[src/rtl/arith_pkg.sv]
// arith_pkg: shared FSM encoding and sizing helpers for the serial arithmetic cores
package arith_pkg;

    typedef enum logic [1:0] {
        IDLE  = 2'd0,
        SHIFT = 2'd1,
        DONE  = 2'd2
    } state_t;

    // Bit-counter width for a WIDTH-bit serial core; never narrower than one bit
    function automatic int cnt_width(input int w);
        return (w > 1) ? $clog2(w) : 1;
    endfunction

endpackage

[src/rtl/serial_subtractor_if.sv]
// serial_subtractor_if: start/busy/done handshake plus operand and result buses
interface serial_subtractor_if #(
    parameter int WIDTH = 8
);

    logic             start;
    logic [WIDTH-1:0] a;
    logic [WIDTH-1:0] b;
    logic             busy;
    logic             done;
    logic [WIDTH-1:0] diff;
    logic             borrow_out;

    modport master (
        output start, a, b,
        input  busy, done, diff, borrow_out
    );

    modport slave (
        input  start, a, b,
        output busy, done, diff, borrow_out
    );

endinterface

[src/rtl/half_subtractor.sv]
// half_subtractor: one-bit difference and borrow of x - y
module half_subtractor (
    input  logic x,
    input  logic y,
    output logic d,
    output logic bo
);

    assign d  = x ^ y;
    assign bo = ~x & y;

endmodule

[src/rtl/serial_subtractor.sv]
// serial_subtractor: bit-serial unsigned a - b, LSB first, one bit per clock
module serial_subtractor
    import arith_pkg::*;
#(
    parameter int WIDTH = 8
) (
    input  logic              clk,
    input  logic              rst,
    serial_subtractor_if.slave bus
);

    localparam int             CW   = cnt_width(WIDTH);
    localparam logic [CW-1:0]  LAST = CW'(WIDTH - 1);

    state_t           r_state;
    logic             r_busy;
    logic             r_done;
    logic [WIDTH-1:0] r_a;
    logic [WIDTH-1:0] r_b;
    logic             r_borrow;
    logic [CW-1:0]    r_cnt;
    logic [WIDTH-1:0] r_work;
    logic [WIDTH-1:0] r_diff;
    logic             r_bout;

    logic             w_d0;
    logic             w_bo0;
    logic             w_di;
    logic             w_bo1;
    logic             w_borrow_next;
    logic [WIDTH:0]   w_ext;
    logic [WIDTH-1:0] w_work_next;

    // Full subtractor: first stage subtracts b from a, second subtracts the incoming borrow
    half_subtractor u_hs0 (.x(r_a[0]), .y(r_b[0]),   .d(w_d0), .bo(w_bo0));
    half_subtractor u_hs1 (.x(w_d0),   .y(r_borrow), .d(w_di), .bo(w_bo1));

    assign w_borrow_next = w_bo0 | w_bo1;

    // New difference bit enters at the MSB so the LSB-first stream lands in place after WIDTH shifts
    assign w_ext       = {w_di, r_work};
    assign w_work_next = w_ext[WIDTH:1];

    assign bus.busy       = r_busy;
    assign bus.done       = r_done;
    assign bus.diff       = r_diff;
    assign bus.borrow_out = r_bout;

    // Control FSM with datapath; results are committed only on the final SHIFT edge
    always_ff @(posedge clk) begin
        if (rst) begin
            r_state  <= IDLE;
            r_busy   <= 1'b0;
            r_done   <= 1'b0;
            r_a      <= '0;
            r_b      <= '0;
            r_borrow <= 1'b0;
            r_cnt    <= '0;
            r_work   <= '0;
            r_diff   <= '0;
            r_bout   <= 1'b0;
        end else begin
            case (r_state)
                IDLE: begin
                    r_done <= 1'b0;
                    if (bus.start) begin
                        r_state  <= SHIFT;
                        r_busy   <= 1'b1;
                        r_a      <= bus.a;
                        r_b      <= bus.b;
                        r_borrow <= 1'b0;
                        r_cnt    <= '0;
                        r_work   <= '0;
                    end
                end
                SHIFT: begin
                    r_a      <= r_a >> 1;
                    r_b      <= r_b >> 1;
                    r_borrow <= w_borrow_next;
                    r_cnt    <= r_cnt + CW'(1);
                    r_work   <= w_work_next;
                    if (r_cnt == LAST) begin
                        r_state <= DONE;
                        r_done  <= 1'b1;
                        r_diff  <= w_work_next;
                        r_bout  <= w_borrow_next;
                    end
                end
                DONE: begin
                    r_state <= IDLE;
                    r_done  <= 1'b0;
                    r_busy  <= 1'b0;
                end
                default: begin
                    r_state <= IDLE;
                    r_done  <= 1'b0;
                    r_busy  <= 1'b0;
                end
            endcase
        end
    end

endmodule

[src/flat_wrapper.sv]
// flat-port wrapper written by rule: the top's interface ports become plain ports
module serial_subtractor_flat import arith_pkg::*;
#(
    parameter int WIDTH = 8
)
  (clk, rst, bus_start, bus_a, bus_b, bus_busy, bus_done, bus_diff, bus_borrow_out);
  serial_subtractor_if #(.WIDTH(WIDTH)) bus_i ();
  input  logic clk;
  input  logic rst;
  input wire logic [$bits(bus_i.start)-1:0] bus_start;
  input wire logic [$bits(bus_i.a)-1:0] bus_a;
  input wire logic [$bits(bus_i.b)-1:0] bus_b;
  output wire logic [$bits(bus_i.busy)-1:0] bus_busy;
  output wire logic [$bits(bus_i.done)-1:0] bus_done;
  output wire logic [$bits(bus_i.diff)-1:0] bus_diff;
  output wire logic [$bits(bus_i.borrow_out)-1:0] bus_borrow_out;
  assign bus_i.start = bus_start;
  assign bus_i.a = bus_a;
  assign bus_i.b = bus_b;
  assign bus_busy = bus_i.busy;
  assign bus_done = bus_i.done;
  assign bus_diff = bus_i.diff;
  assign bus_borrow_out = bus_i.borrow_out;
  serial_subtractor #(.WIDTH(WIDTH)) u_core (.clk(clk), .rst(rst), .bus(bus_i));
endmodule
[config.mk]
export PLATFORM = asap7
export DESIGN_NAME = serial_subtractor_flat
export DESIGN_NICKNAME = d
export VERILOG_FILES = /design/src/rtl/arith_pkg.sv /design/src/rtl/serial_subtractor_if.sv /design/src/rtl/half_subtractor.sv /design/src/rtl/serial_subtractor.sv /design/src/flat_wrapper.sv
export SDC_FILE = /design/constraint.sdc
export NUM_CORES = 1
export LEC_CHECK = 0
export ABC_AREA = 1
export BUFFER_PORTS_ARGS = -buffer_cell BUFx2_ASAP7_75t_R
export CORE_AREA = 1 1 10.5 10.7
export CORNER = BC
export DETAILED_ROUTE_END_ITERATION = 6
export DIE_AREA = 0 0 11.5 11.7
export GPL_ROUTABILITY_DRIVEN = 1
export PLACE_DENSITY = 0.51
export SLEW_MARGIN = 10
export SYNTH_ARGS = -nofsm -noshare
export SYNTH_HDL_FRONTEND = slang
export SYNTH_HIERARCHICAL = 1
export SYNTH_MINIMUM_KEEP_SIZE = 0
export SYNTH_SLANG_ARGS = --single-unit
[constraint.sdc]
# times in ps, capacitances in fF
create_clock -name clk -period 160 [get_ports clk]
set_input_delay 16 -clock clk [delete_from_list [all_inputs] [get_ports clk]]
set_output_delay 16 -clock clk [all_outputs]
set_load 1 [all_outputs]
[asap7_excerpts/config.mk]
# Some lines of asap7/config.mk
# The design's config.mk overrides what is set with ?=.
export DONT_USE_CELLS          = *x1p*_ASAP7* *xp*_ASAP7*
export DONT_USE_CELLS          += SDF* ICG*
export IO_PLACER_H             ?= M4
export IO_PLACER_V             ?= M5
export MIN_ROUTING_LAYER       ?= M2
export MIN_CLK_ROUTING_LAYER   ?= M4
export MAX_ROUTING_LAYER       ?= M7
[asap7_excerpts/tech.lef]
# Some lines of asap7/lef/asap7_tech_1x_201209.lef
LAYER M1
  TYPE ROUTING ;
  DIRECTION VERTICAL ;
  PITCH 0.036 ;
  WIDTH 0.018 ;
END M1
LAYER M2
  TYPE ROUTING ;
  DIRECTION HORIZONTAL ;
  WIDTH 0.018 ;
  PITCH 0.045 0.036 ;
END M2
LAYER M3
  TYPE ROUTING ;
  DIRECTION VERTICAL ;
  PITCH 0.036 ;
  WIDTH 0.018 ;
END M3
LAYER M4
  TYPE ROUTING ;
  DIRECTION HORIZONTAL ;
  PITCH 0.048 ;
  WIDTH 0.024 ;
END M4
LAYER M5
  TYPE ROUTING ;
  DIRECTION VERTICAL ;
  PITCH 0.048 ;
  WIDTH 0.024 ;
END M5
LAYER M6
  TYPE ROUTING ;
  DIRECTION HORIZONTAL ;
  PITCH 0.064 ;
  WIDTH 0.032 ;
END M6
LAYER M7
  TYPE ROUTING ;
  DIRECTION VERTICAL ;
  PITCH 0.064 ;
  WIDTH 0.032 ;
  TYPE ROUTING ;
  DIRECTION VERTICAL ;
END M7
# Some lines of asap7/lef/asap7sc7p5t_28_R_1x_220121a.lef
SITE asap7sc7p5t
  CLASS CORE ;
  SIZE 0.054 BY 0.270 ;
END asap7sc7p5t
[asap7_excerpts/setRC.tcl]
# Some lines of asap7/setRC.tcl
# Resistance in kohm and capacitance in fF, per um of wire. Final timing uses extracted values instead.
set_layer_rc -layer M2 -resistance 4.62311E-02 -capacitance 1.84542E-01
set_layer_rc -layer M3 -resistance 3.63251E-02 -capacitance 1.53955E-01
set_layer_rc -layer M4 -resistance 2.03083E-02 -capacitance 1.89434E-01
set_layer_rc -layer M5 -resistance 1.93005E-02 -capacitance 1.71593E-01
set_layer_rc -layer M6 -resistance 1.18619E-02 -capacitance 1.76146E-01
set_layer_rc -layer M7 -resistance 1.25311E-02 -capacitance 1.47030E-01
set_wire_rc -signal -resistance 3.23151E-02 -capacitance 1.73323E-01
set_wire_rc -clock -resistance 5.13971E-02 -capacitance 1.44549E-01
[asap7_excerpts/cells.lib]
/* Excerpt of the cell library that the flow read, with its values unchanged. Cells: for some kinds
   of gate, the type with the most instances after synthesis of the first run. Some cells of the
   worst setup path after synthesis of the first run are included. Delay tables are given for some
   arcs of that path, cut to the rows and columns near its slews and loads. Of an arc's conditions,
   only those that set its delay on the path are kept. Units and nominal conditions, the same in
   each file, are given once. Other cells, attributes and tables are omitted. */
/* asap7/lib/NLDM/asap7sc7p5t_AO_RVT_FF_nldm_211120.lib.gz */
library (asap7sc7p5t_AO_RVT_FF_nldm_211120) {
  delay_model : table_lookup;
  capacitive_load_unit (1,ff);
  leakage_power_unit : "1pW";
  time_unit : "1ps";
  voltage_unit : "1V";
  nom_temperature : 0;
  nom_voltage : 0.77;
  operating_conditions (PVT_0P77V_0C) {
    process : 1;
    temperature : 0;
    voltage : 0.77;
  }
  lu_table_template (delay_template_7x7_x1) {
    variable_1 : input_net_transition;
    variable_2 : total_output_net_capacitance;
  }
  cell (AO21x1_ASAP7_75t_R) {
    area : 0.08748;
    leakage_power () {
      value : 82.0151;
    }
    pin (Y) {
      direction : output;
      function : "(A1 * A2) + (B)";
    }
    pin (A1) {
      direction : input;
      capacitance : 0.620008;
      rise_capacitance : 0.620008;
      fall_capacitance : 0.611597;
    }
    pin (A2) {
      direction : input;
      capacitance : 0.634173;
      rise_capacitance : 0.634173;
      fall_capacitance : 0.634001;
    }
    pin (B) {
      direction : input;
      capacitance : 0.634463;
      rise_capacitance : 0.626818;
      fall_capacitance : 0.634463;
    }
  }
  cell (AO22x2_ASAP7_75t_R) {
    area : 0.1458;
    pin (Y) {
      direction : output;
      function : "(A1 * A2) + (B1 * B2)";
      timing () {
        related_pin : "A1";
        timing_sense : positive_unate;
        timing_type : combinational;
        when : "(A2 * !B1 * !B2)";
        cell_rise (delay_template_7x7_x1) {
          index_1 ("20, 40");
          index_2 ("1.44, 2.88, 5.76");
          values ( \
            "19.551, 22.1056, 26.4893", \
            "22.5285, 25.1267, 29.533" \
          );
        }
      }
    }
    pin (A1) {
      direction : input;
      capacitance : 0.572704;
      rise_capacitance : 0.572704;
      fall_capacitance : 0.572347;
    }
    pin (A2) {
      direction : input;
      capacitance : 0.622443;
      rise_capacitance : 0.615006;
      fall_capacitance : 0.622443;
    }
    pin (B1) {
      direction : input;
      capacitance : 0.609381;
      rise_capacitance : 0.609381;
      fall_capacitance : 0.601837;
    }
    pin (B2) {
      direction : input;
      capacitance : 0.648766;
      rise_capacitance : 0.648766;
      fall_capacitance : 0.64873;
    }
  }
}
/* asap7/lib/NLDM/asap7sc7p5t_INVBUF_RVT_FF_nldm_220122.lib.gz */
library (asap7sc7p5t_INVBUF_RVT_FF_nldm_211120) {
  lu_table_template (delay_template_7x7_x1) {
    variable_1 : input_net_transition;
    variable_2 : total_output_net_capacitance;
  }
  cell (BUFx2_ASAP7_75t_R) {
    area : 0.0729;
    pin (Y) {
      direction : output;
      function : "A";
      timing () {
        related_pin : "A";
        timing_sense : positive_unate;
        timing_type : combinational;
        cell_rise (delay_template_7x7_x1) {
          index_1 ("20, 40");
          index_2 ("5.76, 11.52");
          values ( \
            "23.4934, 31.2509", \
            "27.2907, 35.1222" \
          );
        }
      }
    }
    pin (A) {
      direction : input;
      capacitance : 0.577042;
      rise_capacitance : 0.577042;
      fall_capacitance : 0.576706;
    }
  }
  cell (INVx1_ASAP7_75t_R) {
    area : 0.04374;
    leakage_power () {
      value : 32.6162;
    }
    pin (Y) {
      direction : output;
      function : "!A";
    }
    pin (A) {
      direction : input;
      capacitance : 0.683716;
      rise_capacitance : 0.683678;
      fall_capacitance : 0.683716;
    }
  }
  cell (INVx4_ASAP7_75t_R) {
    area : 0.08748;
    pin (Y) {
      direction : output;
      function : "!A";
      timing () {
        related_pin : "A";
        timing_sense : negative_unate;
        timing_type : combinational;
        cell_fall (delay_template_7x7_x1) {
          index_1 ("20, 40, 80");
          index_2 ("2.88, 5.76, 11.52");
          values ( \
            "7.1301, 9.94438, 14.2799", \
            "8.92144, 12.7233, 18.5092", \
            "11.0377, 16.0549, 23.7121" \
          );
        }
      }
    }
    pin (A) {
      direction : input;
      capacitance : 2.5933;
      rise_capacitance : 2.5933;
      fall_capacitance : 2.58961;
    }
  }
}
/* asap7/lib/NLDM/asap7sc7p5t_OA_RVT_FF_nldm_211120.lib.gz */
library (asap7sc7p5t_OA_RVT_FF_nldm_211120) {
  lu_table_template (delay_template_7x7_x1) {
    variable_1 : input_net_transition;
    variable_2 : total_output_net_capacitance;
  }
  cell (OAI21x1_ASAP7_75t_R) {
    area : 0.11664;
    pin (Y) {
      direction : output;
      function : "(!A1 * !A2) + (!B)";
      timing () {
        related_pin : "A2";
        timing_sense : negative_unate;
        timing_type : combinational;
        cell_rise (delay_template_7x7_x1) {
          index_1 ("5, 10, 20");
          index_2 ("2.88, 5.76, 11.52");
          values ( \
            "13.1941, 20.5259, 35.1274", \
            "14.4116, 21.754, 36.3768", \
            "16.8088, 24.1873, 38.8103" \
          );
        }
      }
    }
    pin (A1) {
      direction : input;
      capacitance : 1.23921;
      rise_capacitance : 1.23921;
      fall_capacitance : 1.22492;
    }
    pin (A2) {
      direction : input;
      capacitance : 1.07892;
      rise_capacitance : 1.07761;
      fall_capacitance : 1.07892;
    }
    pin (B) {
      direction : input;
      capacitance : 1.37889;
      rise_capacitance : 1.37827;
      fall_capacitance : 1.37889;
    }
  }
}
/* asap7/lib/NLDM/asap7sc7p5t_SIMPLE_RVT_FF_nldm_211120.lib.gz */
library (asap7sc7p5t_SIMPLE_RVT_FF_nldm_250407) {
  cell (NAND2x1_ASAP7_75t_R) {
    area : 0.08748;
    cell_leakage_power : 73.0228;
    leakage_power () {
      value : 73.0228;
    }
    pin (Y) {
      direction : output;
      function : "(!A) + (!B)";
    }
    pin (A) {
      direction : input;
      capacitance : 1.07898;
      rise_capacitance : 1.07898;
      fall_capacitance : 1.04531;
    }
    pin (B) {
      direction : input;
      capacitance : 1.08055;
      rise_capacitance : 1.07894;
      fall_capacitance : 1.08055;
    }
  }
  cell (NOR2x1_ASAP7_75t_R) {
    area : 0.08748;
    cell_leakage_power : 45.8729;
    leakage_power () {
      value : 45.8729;
    }
    pin (Y) {
      direction : output;
      function : "(!A * !B)";
    }
    pin (A) {
      direction : input;
      capacitance : 1.08944;
      rise_capacitance : 1.05275;
      fall_capacitance : 1.08944;
    }
    pin (B) {
      direction : input;
      capacitance : 1.10419;
      rise_capacitance : 1.10419;
      fall_capacitance : 1.10223;
    }
  }
}
/* asap7/lib/NLDM/asap7sc7p5t_SEQ_RVT_FF_nldm_220123.lib */
library (asap7sc7p5t_SEQ_RVT_FF_nldm_220123) {
  lu_table_template (delay_template_7x7) {
    variable_1 : input_net_transition;
    variable_2 : total_output_net_capacitance;
  }
  cell (DFFHQNx1_ASAP7_75t_R) {
    area : 0.2916;
    leakage_power () {
      value : 150.698;
    }
    pin (QN) {
      direction : output;
      function : "IQN";
      timing () {
        related_pin : "CLK";
        timing_sense : non_unate;
        timing_type : rising_edge;
        cell_rise (delay_template_7x7) {
          index_1 ("5, 10");
          index_2 ("2.88, 5.76, 11.52, 23.04");
          values ( \
            "42.5329, 51.6495, 67.6078, 98.0141", \
            "44.0722, 53.2093, 69.1807, 99.5755" \
          );
        }
      }
    }
    pin (CLK) {
      direction : input;
      capacitance : 0.52201;
      rise_capacitance : 0.517449;
      fall_capacitance : 0.52201;
    }
    pin (D) {
      direction : input;
      capacitance : 0.62135;
      rise_capacitance : 0.62135;
      fall_capacitance : 0.619256;
    }
    ff (IQN,IQNN) {
      clocked_on : "CLK";
      next_state : "!D";
    }
  }
}
## The excerpt's cells in the synthesized netlist of the first run

Cells by type:

| library cell | number | area of all instances (um^2) |
|---|---|---|
| DFFHQNx1 | 40 | 11.664 |
| AO21x1 | 31 | 2.712 |
| INVx1 | 31 | 1.356 |
| NOR2x1 | 29 | 2.537 |
| NAND2x1 | 28 | 2.449 |
| OAI21x1 | 8 | 0.933 |
| BUFx2 | 8 | 0.583 |
| AO22x2 | 5 | 0.729 |
| INVx4 | 1 | 0.087 |
| other types (15) | 58 | 7.261 |
| total | 239 | 30.312 |

## Cell delays on the worst setup path before layout of the first run

Ideal clock, no wire load.

- Path kind: register to register
- Launch clock arrival: 0.0 ps

Arcs:

| library cell | timing arc | transitions | input slew (ps) | output load (fF) | cell delay (ps) |
|---|---|---|---|---|---|
| DFFHQNx1 | CLK -> QN | rise -> rise | 0.0 | 5.86 | 50.4 |
| INVx4 | A -> Y | rise -> fall | 42.6 | 6.32 | 13.5 |
| OAI21x1 | A2 -> Y | fall -> rise | 17.0 | 3.04 | 16.5 |
| BUFx2 | A -> Y | rise -> rise | 24.3 | 10.41 | 30.6 |
| AO22x2 | A1 -> Y | rise -> rise | 33.8 | 0.62 | 20.1 |

- Data arrival time: 131.1 ps
- Data required time: 144.9 ps
- Slack: 13.8 ps

==> flow_summary.ini, run 1 <==
[status]
status = complete, no violations

[setup_path]
timing.rr.start = u_core/r_state[1]
end_kind = flop
critPathArrivalTime_ps = 184
r2r-end = u_core/bus.diff[6]
startpoint_type = flop
setup.worst_path.class = reg -> reg
r2r_slack_ps = 7
ff2ff_path_depth = 5
crit_fanout = 7
required_ps = 191

[global_route]
grt_pass1_vias = 1979
grt_max_degree = 19
grt_usage_pct = 4.79
grt_overflow_total = 0
grt_pass1_wl_um = 848

[power]
pwr_density_cell_mw_per_mm2 = 25200
p_sw_share_pct = 25.9
combPwrFrac_pct = 17.5
power_leakage_nw = 21.6
p_clk_share_pct = 38.5
vdd_drop_max_v = 0.0104
seqPwrFrac_pct = 44.0
p_int_w = 0.000696
p_switching_w = 0.000243

[clocking]
clkSinkCount = 40
cts-root-buf = BUFx2
clkLatencyLatePin_ps = 41
post-cts-setup-buffers = 0
cts_tree = built
cts_htree_levels = 2
cts-buffers-inserted = 5
clk_pin_slew_ps = 31
cts_buffer_depth = 2

[floorplanning]
core_sq_um = 89.3
pin_count = 30
die_w_um = 11.5
die-area_sq_um = 135
die_y_um = 11.7
start_util_pct = 33.9
rows = 35

[layout]
multi_input_area_sq_um = 15.9
antenna_cells = 0
drive_above_1_share_pct = 28.8
final_nets = 310
area_growth_pct = 23.1
regArea_sq_um = 11.7
fillers = 454
fin_util_pct = 41.8

[min_path]
hold_start = rst
hold_depth = 2
hold_path_class = in -> reg
min_to = u_core/r_cnt[2]

[timing]
finalMaxSlewViolations = 0
hold_violations = 0
tightest_slew_ps = 61.1
tns_ps = 0
finalSetupViolCount = 0
fin_crit_ps = 153
rsz0062_at_grt = no
worst_clock_skew_ps = 4.14
period_share_pct = 95.4
max_freq_mhz = 6550
relSlewSlack_pct = 80.9

[synthesis]
syn_area_per_cell_sq_um = 0.127
ys_ff_latch = 40
synth_area_leader_cell = DFFHQNx1
synth_cell_types = 24
ys_warn_count = 35
synth_fp_nets = 258
synthArstFlopShare_pct = 0
post_synth_inst_count = 239
synth_area_leaders = DFFHQNx1 (38%), AOI21x1 (9.6%), AO21x1 (8.9%)
synth_area_sq_um = 30.3
yosysTopAreaCellShare_pct = 38.5
ys_seq_area_share_pct = 38.5
ys.flop_type = DFFHQNx1

[placed_design]
post-dp-hpwl_um = 377
portBuffers = 29
gp_congestion = 0.488

[drt]
first_iter_violations = 31
first_pass_iters = 2
vias = 1971
route.layer.m2.wl_um = 217
wl_m3_um = 246
drc_errors = 0
viasPerCell = 5.44
ant_nets = 0
wirelength_um = 505
detail_route.wl_per_cell_um = 1.40
wl_m4_um = 28

[run]
maxCapViolCount = 0
-- layout make-up --
type                            instances  area share [%]
Timing Repair Buffer                   59            13.0
Sequential cell                        40            31.3
Clock buffer                            8            3.63
Inverter                               33            4.06
Multi-Input combinational cell        152            42.5
Tap cell                               70            5.47
-- sequential cells by signal, summed over array words and instances, names as in the netlist, 2 cells and up --
register         cells
u_core/r_work        7
u_core/r_b           8
u_core/r_a           8
u_core/bus.diff      8
u_core/r_cnt         3
u_core/r_state       2
-- logic make-up (layout without fill, tap and decap cells) --
group / Yosys count / count (layout) / synth area share [%]
compound gates: 75 / 75 / 26.4
simple gates: 75 / 75 / 24.9
buf+inv: 47 / 100 / 9.14
flops: 40 / 40 / 38.5
xor+xnor: 2 / 2 / 1.15
-- power groups by stage --
stage          registers, W  clock network, W  logic (W)
6_report           0.000413          0.000362   0.000164
5_1_grt            0.000415          0.000378   0.000173
4_1_cts            0.000413          0.000367   0.000165
3_5_place_dp       0.000427                 0   0.000159
3_3_place_gp       0.000428                 0   0.000159
2_1_floorplan      0.000427                 0   0.000128
-- cells in the final DEF, fill, tap and decap left out, drive strengths merged --
cell type,synthesis,layout
AND2,1,1
AND3,2,2
AOI21,25,25
BUF,14,67
NOR3,1,1
AO22,8,8
AO21,31,31
XOR2,2,2
NOR2,31,31
NAND3,10,10
NAND2,29,29
OA21,3,3
OAI21,8,8
INV,33,33
DFFHQN,40,40
OR2,1,1
-- worst max-delay path, stage by stage (launching register included) --
cell	delay [ps]
DFFHQNx2	58
BUFx3	24
NAND2x2	17
BUFx3	23
OAI21x1	9
AOI21x1	9
-- metrics by stage --
step | instances | power [W] | setup slack [ps] | hold slack, ps | area [sq um]
3_3_place_gp | 341 | 0.000587 | 7.67 | 34.2 | 35.0
5_1_grt | 362 | 0.000966 | 1.79 | 0.218 | 37.3
6_report | 362 | 0.000940 | 7.35 | 0.992 | 37.3
4_1_cts | 360 | 0.000945 | 3.96 | 0.212 | 37.1
3_5_place_dp | 341 | 0.000587 | 5.30 | 34.2 | 35.0
2_1_floorplan | 239 | 0.000555 | 13.8 | 20.7 | 30.3
-- cells in the mapped netlist (all sizes together) (2+ instances only) --
library cell	n
DFFHQN	40
INV	33
AO21	31
NOR2	31
NAND2	29
AOI21	25
BUF	14
NAND3	10
AO22	8
OAI21	8
OA21	3
AND3	2
XOR2	2
-- per-layer routing --
layer  vias to the layer above  track usage [%]  share of wire [%]
M2                        1042             10.3                 43
M6                           0                0                  0
M7                           -                0                  0
M4                          16             2.03                5.5
M5                           0             1.30                2.2
M1                         865                -                  -
M3                          48             9.70                 49
-- what timing repair did --
action / 4_1_cts / 5_1_grt
endpoints found under the setup margin: 0 / 8
resized for setup: 0 / 2
hold endpoints to repair: 9 / 2
hold buffers: 11 / 2
-- worst max path at each step --
| stage | slack [ps] | cells past startpoint | startpoint | endpoint |
|---|---|---|---|---|
| floorplan | 14 | 4 | u_core/r_state[0] | u_core/r_borrow |
| global placement | 8 | 6 | u_core/r_state[0] | u_core/r_a[0] |
| detailed placement | 5 | 4 | u_core/r_state[1] | u_core/r_work[1] |
| CTS | 4 | 5 | u_core/r_state[1] | u_core/bus.diff[5] |
| global route | 2 | 5 | u_core/r_state[1] | u_core/bus.diff[0] |
| finish | 7 | 5 | u_core/r_state[1] | u_core/bus.diff[6] |
Note: power is estimated with default switching activity, not from simulation.
==> inputs of run 2 (changes only) <==
==> constraint.sdc (replaced) <==
# times in ps, capacitances in fF
create_clock -name clk -period 160 [get_ports clk]
set_input_delay 24 -clock clk [delete_from_list [all_inputs] [get_ports clk]]
set_output_delay 24 -clock clk [all_outputs]
set_load 1 [all_outputs]
==> run 2 against run 1 <==
Compared with the run above: sequential share of layout area grew 0.97 points; die area is the same; critical endpoint is now u_core/bus.diff[5]; cell count shrank 3.0%; global-route usage shrank 0.089 points; worst hold slack gained 3.8 ps; non-clock buffer count shrank 11; sequential cell count is the same.
==> flow_summary.ini, run 2 (synthesis results as in run 1) <==
[clocking]
clkSinkCount = 40
clkLatencyLatePin_ps = 39
cts_htree_levels = 2
cts_tree = built
cts-root-buf = BUFx2
clk_pin_slew_ps = 28
cts-buffers-inserted = 5
cts_buffer_depth = 2

[status]
status = complete, no violations

[setup_path]
timing.rr.start = u_core/r_state[1]
r2r_slack_ps = 6
required_ps = 188
startpoint_type = flop
end_kind = flop
r2r-end = u_core/bus.diff[5]
critPathArrivalTime_ps = 182
setup.worst_path.class = reg -> reg
ff2ff_path_depth = 5
cp-startpoint = u_core/r_state[1]
crit_fanout = 7

[floorplanning]
core_sq_um = 89.3
die-area_sq_um = 135
rows = 35
die_y_um = 11.7
die_w_um = 11.5
pin_count = 30
start_util_pct = 33.9

[min_path]
hold_path_class = in -> reg
min_to = u_core/bus.diff[0]
hold_depth = 2
hold_start = rst

[timing]
period_share_pct = 96.1
relSlewSlack_pct = 80.8
setup_slack_ps = 6.27
finalMaxSlewViolations = 0
hold_slack_ps = 4.82
fin_crit_ps = 154
finalSetupViolCount = 0
rsz0062_at_grt = no
worst_clock_skew_ps = 3.19
hold_violations = 0
max_freq_mhz = 6500
tns_ps = 0
tightest_slew_ps = 61.4

[layout]
final_nets = 299
drive_above_1_share_pct = 25.6
layout_common_cells = DFFHQNx1 (39), BUFx2 (36), INVx1 (31), AO21x1 (31), NOR2x1 (29)
antenna_cells = 0
area_growth_pct = 19.3
final_common_cell = DFFHQNx1
finalInstanceArea_sq_um = 36.2

[placed_design]
portBuffers = 29
gp_congestion = 0.492
pre_cts_slack_ps = 4.76
place_area_sq_um = 35.1
post-dp-hpwl_um = 375

[power]
pwr_density_cell_mw_per_mm2 = 23300
power_leakage_nw = 20.7
vdd_drop_max_v = 0.00485
finalPower_w = 0.000841

[drt]
vias = 1915
first_iter_violations = 25
wl_m3_um = 236
wirelength_um = 487
first_pass_iters = 3
viasPerCell = 5.46
drc_errors = 0
detail_route.wl_per_cell_um = 1.39
wl_m4_um = 36
ant_nets = 0
route.layer.m2.wl_um = 204

[global_route]
grt_max_degree = 19
grt_pass1_wl_um = 835
grt_pass1_vias = 1978
grt_overflow_total = 0
grt_usage_pct = 4.70

[run]
maxCapViolCount = 0
[run 2: changes by cell type in the layout (fill, tap and decap cells not counted), sizes merged]
| cell | change |
|---|---|
| BUF | -11 |
[run 2: how the worst max path moves through the flow]
| stage | slack (ps) | cells after the start | endpoint |
|---|---|---|---|
| 6_report | 6 | 5 | u_core/bus.diff[5] |
| 2_1_floorplan | 14 | 4 | u_core/r_borrow |
| 4_1_cts | 3 | 5 | u_core/bus.diff[0] |
| 5_1_grt | 1 | 5 | u_core/bus.diff[5] |
| 3_3_place_gp | 8 | 5 | u_core/bus.diff[7] |
| 3_5_place_dp | 5 | 4 | u_core/r_work[3] |
[run 2: what timing repair did]
item,4_1_cts,5_1_grt
endpoints found under the hold margin,2,0
setup endpoints to repair,0,6
hold buffers,2,0
setup buffers,0,0
gates resized for setup,0,1
[run 2: power breakdown]
| group | switching (W) | leakage, nW | internal [W] |
|---|---|---|---|
| registers | 0.0000146 | 6.55 | 0.000398 |
| clock network | 0.000128 | 0.761 | 0.000142 |
| logic | 0.0000880 | 13.3 | 0.0000702 |
| total | 0.000230 | 20.7 | 0.000610 |
[run 2: critical path, cell delays in order, from the launching register on]
cell and delay (ps):
DFFHQNx2 57, BUFx3 25, NAND2x2 17, BUFx3 23, OAI21x1 10, AOI21x1 9
[run 2: layout make-up]
class / instances / area [sq um]
Timing Repair Buffer: 48 / 4.10
Multi-Input combinational cell: 152 / 15.9
Sequential cell: 40 / 11.7
Fill cell: 486 / 53.1
Tap cell: 70 / 2.04
Clock buffer: 8 / 0.948
Inverter: 33 / 1.52
[run 2: layer usage]
metal / global-route usage, % / part of all wire, % / vias to the layer above
M1: - / - / 843
M2: 10.2 / 42 / 1000
M3: 9.31 / 48 / 56
M4: 2.32 / 7.4 / 16
M5: 1.18 / 1.8 / 0
M6: 0 / 0 / 0
M7: 0 / 0 / -
[run 2: per-stage QoR]
| step | utilization, % | instances |
|---|---|---|
| after floorplan | - | 239 |
| after global placement | 39.2 | 341 |
| after detailed placement | 39.2 | 341 |
| after CTS | 40.5 | 351 |
| after global routing | 40.5 | 351 |
| final | 40.5 | 351 |
==> inputs of run 3 (changes only) <==
--- a/config.mk
+++ b/config.mk
@@ -5,14 +5,13 @@
 export SDC_FILE = /design/constraint.sdc
 export NUM_CORES = 1
 export LEC_CHECK = 0
-export ABC_AREA = 1
 export BUFFER_PORTS_ARGS = -buffer_cell BUFx2_ASAP7_75t_R
-export CORE_AREA = 1 1 10.5 10.7
+export CORE_AREA = 1 1 9.8 10
 export CORNER = BC
 export DETAILED_ROUTE_END_ITERATION = 6
-export DIE_AREA = 0 0 11.5 11.7
+export DIE_AREA = 0 0 10.8 11
 export GPL_ROUTABILITY_DRIVEN = 1
-export PLACE_DENSITY = 0.51
+export PLACE_DENSITY = 0.52
 export SLEW_MARGIN = 10
 export SYNTH_ARGS = -nofsm -noshare
 export SYNTH_HDL_FRONTEND = slang
==> run 3 against run 2 <==
Compared with the run above: power decreased by 3.2%; maximum frequency decreased by 0.56%; sequential share of layout area increased by 4.2 points; via count decreased by 16%; setup slack got worse by 0.86 ps; critical path depth unchanged; area after synthesis decreased by 13%; critical path type unchanged; highest routed layer unchanged.
==> flow_summary.ini, run 3 <==
[status]
status = complete, no violations

[global_route]
grt_overflow_total = 0
grt_pass1_wl_um = 681
grt_pass1_vias = 1600
grt_max_degree = 28
grt_usage_pct = 4.46

[layout]
regArea_sq_um = 11.7
final_common_cell = DFFHQNx1
layout_common_cells = DFFHQNx1 (40), BUFx2 (35), INVx1 (29)
fillers = 402
final_nets = 243
area_growth_pct = 21.0
fin_util_pct = 41.0
multi_input_area_sq_um = 12.2
drive_above_1_share_pct = 40.2
antenna_cells = 0

[clocking]
clkSinkCount = 40
clkLatencyLatePin_ps = 39
clk_pin_slew_ps = 28
cts_tree = built
cts-root-buf = BUFx2
cts_resized = 0
cts-buffers-inserted = 5
cts_buffer_depth = 2
cts_htree_levels = 2

[synthesis]
synth_commonest_cells = DFFHQNx1 (40), INVx1 (29), NAND2x1 (22)
synth_adder_area_share_pct = 0
synth_xor_area_share_pct = 1.33
synth_area_leader_cell = DFFHQNx1
ys_seq_area_share_pct = 44.2
synthArstFlopShare_pct = 0
synth_area_leaders = DFFHQNx1 (44%), AOI221x1 (10%), NAND2x1 (7.3%)
syn_area_per_cell_sq_um = 0.144
yosysTopAreaCellShare_pct = 44.2
synth_area_sq_um = 26.4
synth_fp_nets = 203
ys_warn_count = 35
ys_ff_latch = 40
synth_cell_types = 29
synth_comb_area_leader = compound AO/OA/AOI/OAI gates
post_synth_inst_count = 184
synth-compound-area-share_pct = 29.8
synth-simple-area-share_pct = 15.0
ys.flop_type = DFFHQNx1
yosysMostFrequentCell = DFFHQNx1

[drt]
first_pass_iters = 2
viasPerCell = 5.53
wirelength_um = 414
vias = 1603
drc_errors = 0
ant_nets = 0
detail_route.wl_per_cell_um = 1.43
first_iter_violations = 28

[timing]
finalMaxSlewViolations = 0
hold_slack_ps = 1.69
period_share_pct = 96.6
fin_crit_ps = 155
tightest_slew_ps = 47.9
finalSetupViolCount = 0
worst_clock_skew_ps = 4.03
relSlewSlack_pct = 85.0
hold_violations = 0
max_freq_mhz = 6470
rsz0062_at_grt = no
setup_slack_ps = 5.41

[setup_path]
crit_fanout = 18
setup.worst_path.class = reg -> reg
startpoint_type = flop
end_kind = flop
required_ps = 192
critPathArrivalTime_ps = 187

[placed_design]
portBuffers = 29
post-dp-hpwl_um = 307
gp_congestion = 0.508
pre_cts_slack_ps = 6.70

[floorplanning]
pin_count = 30
core_sq_um = 77.9
die_y_um = 11
start_util_pct = 33.9
die_w_um = 10.8
rows = 33
die-area_sq_um = 119

[power]
power_leakage_nw = 18.3
pwr_density_cell_mw_per_mm2 = 25500
vdd_drop_max_v = 0.00781
finalPower_w = 0.000814

[run]
maxCapViolCount = 0

[min_path]
hold_path_class = in -> reg
## run 3: logic make-up after synthesis
kind of cell / after synthesis
flip-flops: 40
AO/OA/AOI/OAI: 57
buffers and inverters: 43
AND/OR/NAND/NOR: 42
XOR/XNOR: 2
## run 3: final cells by class
class	count	area share, %
timing repair buffer	45	11.9
tap	66	6.02
sequential	40	36.5
multi-input combinational	101	38.0
clock buffer	7	3.24
inverter	31	4.33
## run 3: power by group
part	switching [W]	total, W	internal (W)	leakage, nW
Combinational	0.0000593	0.000115	0.0000555	10.9
Clock	0.000126	0.000294	0.000168	0.902
Sequential	0.0000113	0.000405	0.000394	6.51
Total	0.000197	0.000814	0.000617	18.3
## run 3: per-layer routing
metal  wire length, um  vias up  GRT usage (%)
M2                 177      842           9.82
M7                   0        -              0
M5                  10        0           1.47
M6                   0        0              0
M4                  33       18           2.42
M3                 192       44           8.28
M1                   -      699              -
## run 3: path summary, 6_finish.rpt
path | start | end | slack, ps | depth (start not counted)
worst min-delay path | bus_a[1] | u_core/r_a[1] | 2 | 3
worst max register to register | u_core/r_cnt[2] | u_core/bus.diff[5] | 5 | 5
worst min register to register | u_core/r_cnt[2] | u_core/r_cnt[2] | 36 | 1
worst max-delay path | u_core/r_cnt[2] | u_core/bus.diff[5] | 5 | 5
## run 3: critical path, cell delays in order, from the launching register on
cell	delay [ps]
DFFHQNx1	44
OR3x2	27
OR3x1	22
BUFx6f	18
NAND2x1	11
OA211x2	20
## run 3: through the flow
step                      cell area [sq um]  cells  setup TNS, ps
after floorplan                        26.4    184          -38.7
after global placement                 30.9    282              0
after detailed placement               30.9    282              0
after CTS                              32.0    290              0
after global routing                   32.0    290              0
final                                  32.0    290              0
## run 3: repair_timing
action	CTS	global route
hold buffers	1	0
setup buffers	0	0
hold endpoints to repair	1	0
setup endpoints to repair	0	1
